`src/rtl/uart_pkg.sv`:
```
// Shared UART definitions: parity modes, TX FSM states and
// frame-timing helpers used by the TX path (and later RX).
package uart_pkg;

  localparam int PARITY_NONE = 0;
  localparam int PARITY_ODD  = 1;
  localparam int PARITY_EVEN = 2;

  typedef enum logic [2:0] {
    ST_IDLE   = 3'd0,
    ST_START  = 3'd1,
    ST_DATA   = 3'd2,
    ST_PARITY = 3'd3,
    ST_STOP   = 3'd4
  } tx_state_e;

  function automatic int baud_divisor(input int freq, input int baud);
    return freq / baud;
  endfunction

  function automatic int frame_bits(input int data_bits,
                                    input int parity,
                                    input int stop_bits);
    return 1 + data_bits + ((parity != 0) ? 1 : 0) + stop_bits;
  endfunction

endpackage

```
`src/rtl/sync_fifo.sv`:
```
// Single-clock FIFO with first-word-fall-through read data.
// Push while full and pop while empty are ignored.
module sync_fifo #(
  parameter int WIDTH = 8,
  parameter int DEPTH = 16
) (
  input  logic                     clk,
  input  logic                     rst,
  input  logic                     i_push,
  input  logic [WIDTH-1:0]         i_wdata,
  input  logic                     i_pop,
  output logic [WIDTH-1:0]         o_rdata,
  output logic [$clog2(DEPTH):0]   o_level,
  output logic                     o_full,
  output logic                     o_empty
);

  localparam int AW = $clog2(DEPTH);
  localparam logic [AW:0] FULL_LVL = DEPTH[AW:0];

  logic [WIDTH-1:0] r_mem [DEPTH];
  logic [AW-1:0]    r_wr_ptr;
  logic [AW-1:0]    r_rd_ptr;
  logic [AW:0]      r_level;
  logic             w_push;
  logic             w_pop;

  assign o_full  = (r_level == FULL_LVL);
  assign o_empty = (r_level == '0);
  assign w_push  = i_push && !o_full;
  assign w_pop   = i_pop && !o_empty;
  assign o_rdata = r_mem[r_rd_ptr];
  assign o_level = r_level;

  always_ff @(posedge clk) begin
    if (rst) begin
      r_wr_ptr <= '0;
      r_rd_ptr <= '0;
      r_level  <= '0;
    end else begin
      if (w_push) r_wr_ptr <= r_wr_ptr + 1'b1;
      if (w_pop)  r_rd_ptr <= r_rd_ptr + 1'b1;
      unique case ({w_push, w_pop})
        2'b10:   r_level <= r_level + 1'b1;
        2'b01:   r_level <= r_level - 1'b1;
        default: r_level <= r_level;
      endcase
    end
  end

  // Storage needs no reset; the cleared pointers discard old contents.
  always_ff @(posedge clk) begin
    if (w_push) r_mem[r_wr_ptr] <= i_wdata;
  end

endmodule

```
`src/rtl/uart_tx_stream.sv`:
```
// FIFO-buffered UART transmitter with configurable frame format
// and a valid/ready write port.
module uart_tx_stream
  import uart_pkg::*;
#(
  parameter int CLOCK_FREQUENCY = 27000000,
  parameter int BAUD_RATE       = 115200,
  parameter int DATA_BITS       = 8,
  parameter int PARITY          = 0,
  parameter int STOP_BITS       = 1,
  parameter int FIFO_DEPTH      = 64
) (
  input  logic                          clk,
  input  logic                          rst,
  input  logic                          wr_valid,
  input  logic [DATA_BITS-1:0]          wr_data,
  output logic                          wr_ready,
  output logic                          tx,
  output logic                          busy,
  output logic [$clog2(FIFO_DEPTH):0]   fifo_level,
  output logic                          overflow,
  output logic                          tx_done
);

  localparam int DIV = baud_divisor(CLOCK_FREQUENCY, BAUD_RATE);
  localparam int CW  = (DIV > 2) ? $clog2(DIV) : 1;
  localparam logic [CW-1:0] LAST_BAUD = CW'(DIV - 1);
  localparam logic [3:0] LAST_DATA = 4'(DATA_BITS - 1);
  localparam logic [3:0] LAST_STOP = 4'(STOP_BITS - 1);
  localparam logic PAR_ODD = (PARITY == PARITY_ODD);
  localparam bit   HAS_PAR = (PARITY != PARITY_NONE);

  if (DIV < 2) begin : g_bad_div
    $error("uart_tx_stream: baud divisor below 2");
  end
  if (DATA_BITS < 5 || DATA_BITS > 9) begin : g_bad_bits
    $error("uart_tx_stream: DATA_BITS outside 5..9");
  end
  if (PARITY < 0 || PARITY > 2) begin : g_bad_par
    $error("uart_tx_stream: PARITY outside 0..2");
  end
  if (STOP_BITS != 1 && STOP_BITS != 2) begin : g_bad_stop
    $error("uart_tx_stream: STOP_BITS must be 1 or 2");
  end
  if (FIFO_DEPTH < 2 ||
      (FIFO_DEPTH & (FIFO_DEPTH - 1)) != 0) begin : g_bad_depth
    $error("uart_tx_stream: FIFO_DEPTH not a power of two >= 2");
  end

  tx_state_e            r_state;
  logic [CW-1:0]        r_baud;
  logic [3:0]           r_bit;
  logic [DATA_BITS-1:0] r_shift;
  logic                 r_par;
  logic                 r_tx;
  logic                 r_done;

  logic [DATA_BITS-1:0] w_head;
  logic                 w_empty;
  logic                 w_full;
  logic                 w_tick;
  logic                 w_last_stop;
  logic                 w_pop;
  logic                 w_tx_next;

  sync_fifo #(
    .WIDTH (DATA_BITS),
    .DEPTH (FIFO_DEPTH)
  ) u_fifo (
    .clk     (clk),
    .rst     (rst),
    .i_push  (wr_valid),
    .i_wdata (wr_data),
    .i_pop   (w_pop),
    .o_rdata (w_head),
    .o_level (fifo_level),
    .o_full  (w_full),
    .o_empty (w_empty)
  );

  assign w_tick      = (r_baud == LAST_BAUD);
  assign w_last_stop = (r_state == ST_STOP) && w_tick &&
                       (r_bit == LAST_STOP);
  assign w_pop       = !w_empty &&
                       ((r_state == ST_IDLE) || w_last_stop);

  assign wr_ready = !w_full;
  assign overflow = wr_valid && w_full;
  assign busy     = (r_state != ST_IDLE);
  assign tx       = r_tx;
  assign tx_done  = r_done;

  always_comb begin
    w_tx_next = 1'b1;
    unique case (r_state)
      ST_START:  w_tx_next = 1'b0;
      ST_DATA:   w_tx_next = r_shift[0];
      ST_PARITY: w_tx_next = r_par;
      default:   w_tx_next = 1'b1;
    endcase
  end

  // tx and tx_done trail the state register by one cycle.
  always_ff @(posedge clk) begin
    if (rst) begin
      r_state <= ST_IDLE;
      r_baud  <= '0;
      r_bit   <= '0;
      r_shift <= '0;
      r_par   <= 1'b0;
      r_tx    <= 1'b1;
      r_done  <= 1'b0;
    end else begin
      r_tx   <= w_tx_next;
      r_done <= w_last_stop;
      if (r_state == ST_IDLE || w_tick) r_baud <= '0;
      else r_baud <= r_baud + 1'b1;
      if (w_pop) begin
        r_shift <= w_head;
        r_par   <= (^w_head) ^ PAR_ODD;
      end
      unique case (r_state)
        ST_IDLE: begin
          if (!w_empty) r_state <= ST_START;
        end
        ST_START: begin
          if (w_tick) begin
            r_state <= ST_DATA;
            r_bit   <= '0;
          end
        end
        ST_DATA: begin
          if (w_tick) begin
            r_shift <= r_shift >> 1;
            if (r_bit == LAST_DATA) begin
              r_bit   <= '0;
              r_state <= HAS_PAR ? ST_PARITY : ST_STOP;
            end else begin
              r_bit <= r_bit + 1'b1;
            end
          end
        end
        ST_PARITY: begin
          if (w_tick) begin
            r_state <= ST_STOP;
            r_bit   <= '0;
          end
        end
        ST_STOP: begin
          if (w_tick) begin
            if (r_bit == LAST_STOP) begin
              r_bit   <= '0;
              r_state <= w_empty ? ST_IDLE : ST_START;
            end else begin
              r_bit <= r_bit + 1'b1;
            end
          end
        end
        default: r_state <= ST_IDLE;
      endcase
    end
  end

endmodule

```
`config.mk`:
```
export PLATFORM = ihp-sg13g2
export DESIGN_NAME = uart_tx_stream
export DESIGN_NICKNAME = d
export VERILOG_FILES = /design/src/rtl/uart_pkg.sv /design/src/rtl/sync_fifo.sv /design/src/rtl/uart_tx_stream.sv
export SDC_FILE = /design/constraint.sdc
export NUM_CORES = 1
export LEC_CHECK = 0
export BUFFER_PORTS_ARGS = -buffer_cell sg13g2_buf_2
export CAP_MARGIN = 25
export CORE_MARGIN = 30
export CORE_UTILIZATION = 56
export CTS_CLUSTER_DIAMETER = 200
export DETAILED_ROUTE_END_ITERATION = 12
export GPL_TIMING_DRIVEN = 1
export PLACE_DENSITY_LB_ADDON = 0.12
export SLEW_MARGIN = 20
export SYNTH_ARGS = -nofsm -noshare
export SYNTH_HDL_FRONTEND = slang
export SYNTH_SLANG_ARGS = --single-unit
```
`constraint.sdc`:
```
create_clock -name clk -period 1.6 [get_ports clk]
set_input_delay 0.16 -clock clk [delete_from_list [all_inputs] [get_ports clk]]
set_output_delay 0.16 -clock clk [all_outputs]
set_load 0.01 [all_outputs]
```
==> out/metrics.csv, run 1 <==
metric;value;unit
status;finished with violations;
violations;fanout limit, setup timing;
synth_top_area_share;0.559;
drt_iter0_drc;778;
slowest_delay;0.24;ns
firstDrtPassIters;5;
crit_arrival;2.15;ns
boundaryPins;23;
hold_viol_final;0;
worst-path-max-fanout;8;
cp_top_family;multiplexers;
ant_nets;0;
drive_gt1_frac;0.132;
start_kind;flip-flop;
drv_cap;0;
dp.cells;2715;
relSlewSlack;0.848;
dieArea;0.127;mm²
core;0.0873;mm²
wl_metal3;41800;µm
finalSetupViolations;17;
port_buffers;22;
syn_to_final_growth;23.9;%
power;40100;µW
cpMaxStageDelayCell;dfrbpq_2;
netlist_top_cells_area;dfrbpq_1 56%, mux2_1 20%, mux4_1 10%;
dr.max_layer_used;Metal5;
drt-total-wl;93900;µm
grt-ovfl-total;0;
drv_fanout;1;
syn_area_per_cell;25.9;µm²
fillers;3587;
worstSetupEndpointType;flip-flop;
setup_ws;-0.335;ns
wl_metal2;50400;µm
viasPerCell;5.94;
clk_pin_slew;0.03;ns
p_per_area;656;mW/mm²
postLayoutCellArea;0.0611;mm²
grt_setup_unrepaired;true;
cts_sinks;563;
finalCritPeriodShare;1.21;
yosysWarnings;1;
start_util;0.565;
synth_top_flop_cell;dfrbpq_1;
dp_hpwl;69700;µm
hold_path.class;in -> reg;
slew_viol_final;0;
row_count;78;
ys_seq_area_frac;0.559;
num_antenna_cells;0;
clk_latency;0.34;ns
synth_seq_cells;563;
grt_first_pass_wirelength;140000;µm
synth_top_area_cell;dfrbpq_1;
place_area;0.0557;mm²
grt_pass1_vias;18400;
fin_nets;2847;
dr_wl_metal4;1690;µm
antenna_found_initial;0;
synth_cells;1907;
wire_per_inst;33.0;µm
grt_max_degree;17;
drc;0;
cts-root-buf;buf_16;
fin_crit;1.94;ns
max_freq;0.517;GHz
holdWs;0.0614;ns
p_leak;2.12;µW
fin_skew;0.0138;ns
cts_max_level;4;
die_h;357;µm
crit_chain;buf_16, buf_16, buf_16, mux4_1, a22oi_1, nand2_2, mux4_1, xor2_1, xnor2_1, xnor2_1, or4_1, nand3_1;
crit_buf_inv;3;
peakVddDrop;11100;µV
fin_cells;2844;
crit_top_cell;buf_16;
cp.required;1.82;ns
fp.dieW;357;µm
cts_tree;built;
path_class;reg -> reg;
cts_buffers;88;
gp_congestion;0.479;
yosysUniqueCellTypes;41;
clock_path_buffers;3;
num_vias;16900;
grtUsageTotal;0.0961;
mappedNetlistArea;0.0493;mm²
n_tap_cell;0;
worstMarginPinSlew;0.380;ns
==> worst register-to-register path, delay by kind of cell (launching register included) <==
family | cells | stage delay (ns)
muxes | 2 | 0.45
xor gates and xnor gates | 3 | 0.35
and+or+nand+nor | 3 | 0.34
buffers and inverters | 3 | 0.30
DFF | 1 | 0.24
AOI/OAI and AO/OA | 1 | 0.14
==> path summary, 6_finish.rpt <==
kind	start	end	slack (ns)	cells after the start
hold reg to reg	r_shift[3]	r_shift[2]	0.31	2
hold / removal	wr_data[3]	u_fifo.r_mem[7][3]	0.06	2
setup / recovery	flip-flop	r_par	-0.34	12
setup reg to reg	flip-flop	r_par	-0.34	12
==> power breakdown <==
part / internal (µW) / switching (µW)
combinational: 3670 / 2790
clock: 8880 / 4320
sequential: 20100 / 280
==> final cells by class <==
class,instances,area (µm²),area share
multi-input cells,1103,19100,0.313
inverters,18,116,0.00190
clock buffers,98,4450,0.0728
tie cells,563,4090,0.0669
flip-flops and latches,563,27600,0.451
repair buffers,499,5740,0.0939
==> Yosys cell counts, types with 6 or more instances <==
master	number
nand2_1	37
buf_16	9
nor2_1	126
or2_1	8
nor2b_1	16
inv_1	14
xor2_1	13
buf_4	30
nor3_1	19
o21ai_1	24
buf_8	24
nand4_1	11
mux4_1	132
dfrbpq_1	563
xnor2_1	19
nand2b_1	26
nand3_1	26
or3_1	8
buf_2	66
a221oi_1	11
mux2_1	546
buf_1	93
a22oi_1	20
and2_1	6
a21oi_1	24
==> cell usage in the layout (no fill, tap or decap), types with 29 or more instances in the layout <==
cell / count
buf_1: 285
buf_16: 112
buf_2: 91
buf_4: 39
buf_8: 69
dfrbpq_1: 560
mux2_1: 545
mux4_1: 132
nand2_1: 29
nor2_1: 108
tiehi: 563
==> stage by stage <==
step | setup slack (ns) | setup TNS, ns | utilization
detailed placement | -0.441 | -4.04 | 0.638
finish | -0.335 | -2.17 | 0.700
floorplan | -0.0902 | -0.0902 | -
global route | -0.468 | -4.84 | 0.700
global placement | -0.447 | -3.35 | 0.638
CTS | -0.343 | -2.23 | 0.695
==> registers in the layout, summed over array words and instances, names as in the netlist, named ones only <==
register,cells
r_baud,8
r_shift,8
r_state,3
u_fifo.r_wr_ptr,6
u_fifo.o_level,7
u_fifo.r_rd_ptr,6
r_par,1
u_fifo.r_mem,512
tx_done,1
r_bit,4
tx,1
==> routing by layer <==
layer / GRT usage / vias to the layer above
Metal5: 0 / -
Metal4: 0.00152 / 4
Metal3: 0.157 / 252
Metal2: 0.232 / 7906
Metal1: - / 8734
==> cell families after synthesis <==
kind of cell	after synthesis	share of synthesized area
multiplexers	678	0.303
flip-flops	563	0.559
AND/OR/NAND/NOR	313	0.0551
buffers and inverters	240	0.0568
AO/OA/AOI/OAI	80	0.0167
XOR/XNOR	32	0.00942
other	1	0.000147
==> repair_timing <==
action | in CTS | in global routing
pin swaps | 29 | 30
setup buffers | 22 | 16
endpoints found under the hold margin | 2 | 0
hold buffers | 1 | 0
endpoints found under the setup margin | 56 | 276
gates resized for setup | 48 | 61
Note: power is estimated with default switching activity, not from simulation.
==> run 2: changes to the inputs <==
- SYNTH_HIERARCHICAL: not set -> 1
==> run 2 against run 1 <==
The flow still finishes with violations (fanout limit, setup timing). Global-route usage up 0.35 points. Setup slack got worse by 0.084 ns. Critical path type unchanged. Highest routed layer unchanged. Largest cell class unchanged. Final cell count rose by 5.0%. Sequential share of layout area is 1.5 points lower.
==> out/metrics.csv, run 2 <==
metric;value;unit;change
synth-simple-area-share;0.0601;;+0.00502
clk_latency;0.35;ns;about the same
crit_chain;buf_16, buf_16, buf_16, mux4_1, mux4_1, and2_2, or3_1, xnor2_1, xnor2_1, xnor2_1, nor2_2, nor3_2;;
fin_nets;2988;;+5.0%
pre_cts_slack;-0.449;ns;-0.00841 ns
largest_reg_flops;512;;unchanged
dr_wl_metal4;3560;µm;+110%
cts-root-buf;buf_16;;
synth_compound_area_frac;0.0183;;+0.00162
start_util;0.565;;about the same
p_comb_frac;0.117;;-0.044
drive_gt1_frac;0.149;;+0.0169
clock_power_share;0.349;;+0.019
netlist_top_cells_area;dfrbpq_1 56%, mux2_1 20%, mux4_1 11%;;
drt_iter0_drc;995;;+28%
firstDrtPassIters;5;;unchanged
clk_pin_slew;0.02;ns;about the same
clock_path_buffers;3;;unchanged
row_count;78;;unchanged
hold_path.class;in -> reg;;
cts_max_level;4;;unchanged
finalCritPeriodShare;1.26;;+0.0526
largest_registers;u_fifo/r_mem x512, r_baud x8, r_shift x8;;
status;finished with violations;;
worst-path-max-fanout;8;;unchanged
grt-ovfl-total;0;;unchanged
cts_buffers;88;;unchanged
p_per_area;598;mW/mm²;-8.7%
ys_seq_area_frac;0.557;;-0.00223
synthTopCellsByCount;563 x dfrbpq_1, 536 x mux2_1, 137 x mux4_1, 89 x nor2_1, 79 x buf_1;;
dieArea;0.128;mm²;+0.33%
switching_share;0.178;;-0.00670
fin_crit;2.02;ns;+0.0841 ns
violations;fanout limit, setup timing;;
grt_max_degree;17;;unchanged
core;0.0876;mm²;+0.32%
drt-total-wl;99000;µm;+5.4%
max_freq;0.495;GHz;-4.2%
worstSetupEndpointType;flip-flop;;
drc;0;;unchanged
seqPwrFrac;0.533;;+0.024
cpMaxStageDelayCell;mux4_1;;
slowest_delay;0.24;ns;about the same
hold_viol_final;0;;unchanged
gp_congestion;0.478;;-0.19%
synth_top_area_cell;dfrbpq_1;;
peakVddDrop;21300;µV;+92%
slew_viol_final;0;;unchanged
viasPerCell;6.01;;+1.2%
cp.required;1.82;ns;about the same
num_vias;17900;;+6.2%
crit_buf_inv;3;;unchanged
final_common_cell;tiehi;;
synth_top_area_share;0.557;;-0.00223
mappedNetlistArea;0.0495;mm²;+0.40%
largest-register;u_fifo/r_mem;;
synth_comb_area_leader;multiplexers;;
n_tap_cell;0;;unchanged
grt_setup_unrepaired;true;;
cts_tree;built;;
grt_pass1_vias;19100;;+3.8%
p_int;31100;µW;-4.9%
num_antenna_cells;0;;unchanged
start_kind;flip-flop;;
wire_per_inst;33.2;µm;+0.41%
port_buffers;22;;unchanged
synthXorXnorAreaFrac;0.00733;;-0.00209
synth.area.mux_share;0.302;;-0.00103
antenna_found_initial;0;;unchanged
drv_fanout;1;;unchanged
p_leak;2.05;µW;-3.5%
fp.dieW;357;µm;+0.17%
cts_sinks;563;;unchanged
drv_cap;0;;unchanged
dp_hpwl;72800;µm;+4.4%
syn_area_per_cell;26.0;µm²;+0.51%
postCtsHoldBufs;0;;-1
die_h;357;µm;+0.17%
grtUsageTotal;0.0995;;+0.00345
fin_skew;0.00942;ns;-0.00436 ns
syn_to_final_growth;27.5;%;
place_area;0.0566;mm²;+1.6%
holdWs;0.0776;ns;+0.0162 ns
relSlewSlack;0.762;;-0.0866
power.switching;6720;µW;-9.1%
setup_ws;-0.419;ns;-0.0841 ns
path_class;reg -> reg;;
ant_nets;0;;unchanged
synth_cells;1905;;-0.10%
crit_arrival;2.24;ns;+0.09 ns
wl_metal3;43100;µm;+3.0%
synth_seq_cells;563;;unchanged
yosysUniqueCellTypes;39;;-4.9%
worstMarginPinSlew;0.597;ns;+0.217 ns
boundaryPins;23;;unchanged
yosysMostFrequentCell;dfrbpq_1;;
yosysWarnings;4;;+3
grt_first_pass_wirelength;145000;µm;+3.8%
finalSetupViolations;79;;+62
wl_metal2;52300;µm;+3.8%
cp_top_family;simple AND/OR/NAND/NOR gates;;
postLayoutCellArea;0.0632;mm²;+3.4%
layout_common_cells;563 x tiehi, 556 x dfrbpq_1, 528 x mux2_1;;
synth_top_flop_cell;dfrbpq_1;;
run 2: stage by stage:
| step | TNS (ns) | power (µW) | instances | utilization |
|---|---|---|---|---|
| after detailed placement | -10.35 | 24100 | 2842 | 0.646 |
| final | -3.01 | 37800 | 2985 | 0.721 |
| after global placement | -9.29 | 24000 | 2842 | 0.646 |
| after floorplan | -0.652 | 22900 | 2466 | - |
| after global routing | -19.44 | 38700 | 2985 | 0.721 |
| after CTS | -3.06 | 37500 | 2967 | 0.708 |
run 2: worst register-to-register path, delay by kind of cell, from the launching register on:
family,cells,stage delay [ns]
buffers and inverters,3,0.26
flip-flops,1,0.21
multiplexers,2,0.47
XOR/XNOR,3,0.47
AND/OR/NAND/NOR,4,0.47
run 2: cell type report:
class	instances	area [µm²]
multi-input cells	1108	19500
repair buffers	638	7400
flip-flops and latches	563	27600
tie cells	563	4090
clock buffers	98	4450
inverters	15	138
fillers	3463	24400
run 2: logic make-up after synthesis:
| group | Yosys count |
|---|---|
| multiplexers | 673 |
| buffers and inverters | 232 |
| AO/OA/AOI/OAI | 87 |
| other | 2 |
| AND/OR/NAND/NOR | 323 |
| XOR/XNOR | 25 |
| flip-flops | 563 |
run 2: timing repair:
item / in CTS / in global routing
endpoints found under the setup margin: 152 / 464
resized for setup: 113 / 136
setup buffers: 29 / 27
gates cloned: 0 / 0
pin swaps: 34 / 69
run 2: power by group through the flow:
stage	logic, µW	clock network, µW	registers [µW]
2_1_floorplan	2640	0	20200
3_3_place_gp	3690	0	20300
3_5_place_dp	3770	0	20300
4_1_cts	4100	13300	20200
5_1_grt	4770	13800	20200
6_report	4430	13200	20200
run 2: layer usage:
metal,up-vias,track usage,part of all wire
Metal4,6,0.00442,0.036
Metal1,9090,-,-
Metal3,433,0.160,0.44
Metal5,-,0,0.00047
Metal2,8410,0.242,0.53
run 2: path summary, 6_finish.rpt:
path | from | endpoint | slack, ns | depth (start not counted)
setup reg to reg | flip-flop | r_par | -0.42 | 12
hold / removal | wr_data[0] | u_fifo/r_mem[18][0] | 0.08 | 2
hold reg to reg | r_shift[1] | r_shift[0] | 0.31 | 2
setup / recovery | flip-flop | r_par | -0.42 | 12
==> run 3: changes to the inputs <==
==> constraint.sdc (replaced) <==
create_clock -name clk -period 1.6 [get_ports clk]
set_input_delay 0.08 -clock clk [delete_from_list [all_inputs] [get_ports clk]]
set_output_delay 0.08 -clock clk [all_outputs]
set_load 0.01 [all_outputs]
==> run 3 against run 2 <==
Register-to-register slack improved by 0.06 ns. Die area stayed put. Total power decreased by 0.39%. The flow still finishes with violations (fanout limit, setup timing). Combinational power shrank 3%. Cell area is 2.1% lower. Global-route usage down 0.063 points. Sequential share of layout area increased by 0.96 points.
==> out/metrics.csv, run 3 (same netlist as run 2, synthesis figures left out) <==
metric;value;unit;change
crit_buf_inv;2;;-1
slowest_delay;0.30;ns;+0.06 ns
start_kind;flip-flop;;
cts_max_level;4;;unchanged
wl_metal3;42800;µm;-0.61%
largest_reg_flops;512;;unchanged
cts-root-buf;buf_16;;
dp.cells;2781;;-2.1%
relSlewSlack;0.791;;+0.0295
cpMaxStageDelayCell;mux4_1;;
fin_nets;2925;;-2.1%
violations;fanout limit, setup timing;;
cts_sinks;563;;unchanged
start_util;0.565;;unchanged
setup_ws;-0.355;ns;+0.0646 ns
row_count;78;;unchanged
drv_fanout;1;;unchanged
finalCritPeriodShare;1.22;;-0.0404
grt_setup_unrepaired;true;;
layout_common_cells;563 x tiehi, 556 x dfrbpq_1, 530 x mux2_1;;
worstMarginPinSlew;0.523;ns;-0.0740 ns
fin_cells;2922;;-2.1%
slew_viol_final;0;;unchanged
status;finished with violations;;
clk_latency;0.34;ns;about the same
finalSetupViolations;18;;-77%
cp.required;1.81;ns;about the same
viasPerCell;6.01;;about the same
core;0.0876;mm²;unchanged
boundaryPins;23;;unchanged
cts_tree;built;;
crit_chain;buf_8, buf_8, mux4_1, mux4_1, nor2b_1, nor3_1, or3_1, xnor2_1, xnor2_1, xnor2_1, nor2_1, nor3_1;;
worst-path-max-fanout;8;;unchanged
clk_pin_slew;0.02;ns;about the same
drc;0;;unchanged
dp_hpwl;72200;µm;-0.80%
clock_path_buffers;3;;unchanged
ant_nets;0;;unchanged
syn_to_final_growth;24.8;%;
fin_skew;0.0135;ns;+0.00407 ns
largest_registers;u_fifo/r_mem x512, r_baud x8, r_shift x8;;
max_freq;0.512;GHz;+3.3%
postLayoutCellArea;0.0618;mm²;-2.1%
fin_crit;1.95;ns;-0.0646 ns
port_buffers;22;;unchanged
drv_cap;0;;unchanged
num_antenna_cells;0;;unchanged
firstDrtPassIters;7;;+2
path_class;reg -> reg;;
grt-ovfl-total;0;;unchanged
p_per_area;609;mW/mm²;+1.8%
wl_metal2;51200;µm;-2.0%
drt-total-wl;97100;µm;-1.9%
fp.dieW;357;µm;unchanged
worstSetupEndpointType;flip-flop;;
dr_wl_metal4;3050;µm;-14%
r2r_slack;-0.35;ns;+0.06 ns
p_leak;2.10;µW;+2.4%
n_tap_cell;0;;unchanged
cts_buffers;88;;unchanged
final_common_cell;tiehi;;
tns;-3.04;ns;-0.0325 ns
hold_path.class;in -> reg;;
grt_pass1_vias;18900;;-1.2%
place_area;0.0561;mm²;-0.89%
cp_top_family;multiplexers;;
num_vias;17600;;-2.1%
crit_arrival;2.16;ns;-0.08 ns
gp_congestion;0.474;;-0.90%
grtUsageTotal;0.0989;;-0.000625
grt_max_degree;17;;unchanged
hold_viol_final;0;;unchanged
wire_per_inst;33.2;µm;+0.25%
crit_top_cell;xnor2_1;;
peakVddDrop;13800;µV;-35%
antenna_found_initial;0;;unchanged
dieArea;0.128;mm²;unchanged
drt_iter0_drc;960;;-3.5%
die_h;357;µm;unchanged
grt_first_pass_wirelength;145000;µm;-0.55%
largest-register;u_fifo/r_mem;;
drive_gt1_frac;0.127;;-0.0218
-- run 3: layout make-up --
type | count | area (µm²)
Timing Repair Buffer | 575 | 6240
Sequential cell | 563 | 27600
Tie cell | 563 | 4090
Fill cell | 3588 | 25800
Inverter | 15 | 109
Multi-Input combinational cell | 1108 | 19300
Clock buffer | 98 | 4450
-- run 3: metrics by stage --
| step | hold slack, ns | total power, µW | setup WS (ns) | utilization |
|---|---|---|---|---|
| finish | 0.0886 | 37600 | -0.355 | 0.706 |
| CTS | 0.00565 | 37300 | -0.288 | 0.701 |
| floorplan | 0.235 | 22900 | -0.115 | - |
| detailed placement | 0.300 | 24000 | -0.520 | 0.641 |
| global placement | 0.290 | 23900 | -0.490 | 0.641 |
| global route | 0.0298 | 38600 | -0.469 | 0.706 |
-- run 3: report_power, final --
group | internal, µW | total [µW] | switching (µW)
clock | 8880 | 13200 | 4280
combinational | 2210 | 4310 | 2100
sequential | 19900 | 20200 | 238
total | 31000 | 37600 | 6610
-- run 3: what timing repair did --
| action | in CTS | in global routing |
|---|---|---|
| pin swaps | 39 | 29 |
| gates resized for setup | 65 | 36 |
| setup endpoints to repair | 83 | 203 |
| setup buffers | 28 | 18 |
| gates cloned | 0 | 0 |
| hold buffers | 5 | 2 |
| hold endpoints to repair | 15 | 2 |
-- run 3: worst reg2reg max path: stages (launching register included) --
cell,delay (ns)
dfrbpq_2,0.24
buf_8,0.13
buf_8,0.12
mux4_1,0.30
mux4_1,0.21
nor2b_1,0.07
nor3_1,0.05
or3_1,0.19
xnor2_1,0.12
xnor2_1,0.12
xnor2_1,0.12
nor2_1,0.06
nor3_1,0.08
-- run 3: layer usage --
layer / part of all wire / track usage / vias to the layer above
Metal1: - / - / 8965
Metal2: 0.53 / 0.238 / 8192
Metal3: 0.44 / 0.162 / 392
Metal4: 0.031 / 0.00317 / 7
Metal5: 0.00044 / 0 / -
-- run 3: worst paths after layout --
kind / start / endpoint / cells after the start
hold / removal: wr_data[7] / u_fifo/r_mem[38][7] / 2
setup / recovery: flip-flop / r_par / 12
setup reg to reg: flip-flop / r_par / 12
hold reg to reg: u_fifo/r_mem[59][0] / u_fifo/r_mem[59][0] / 1
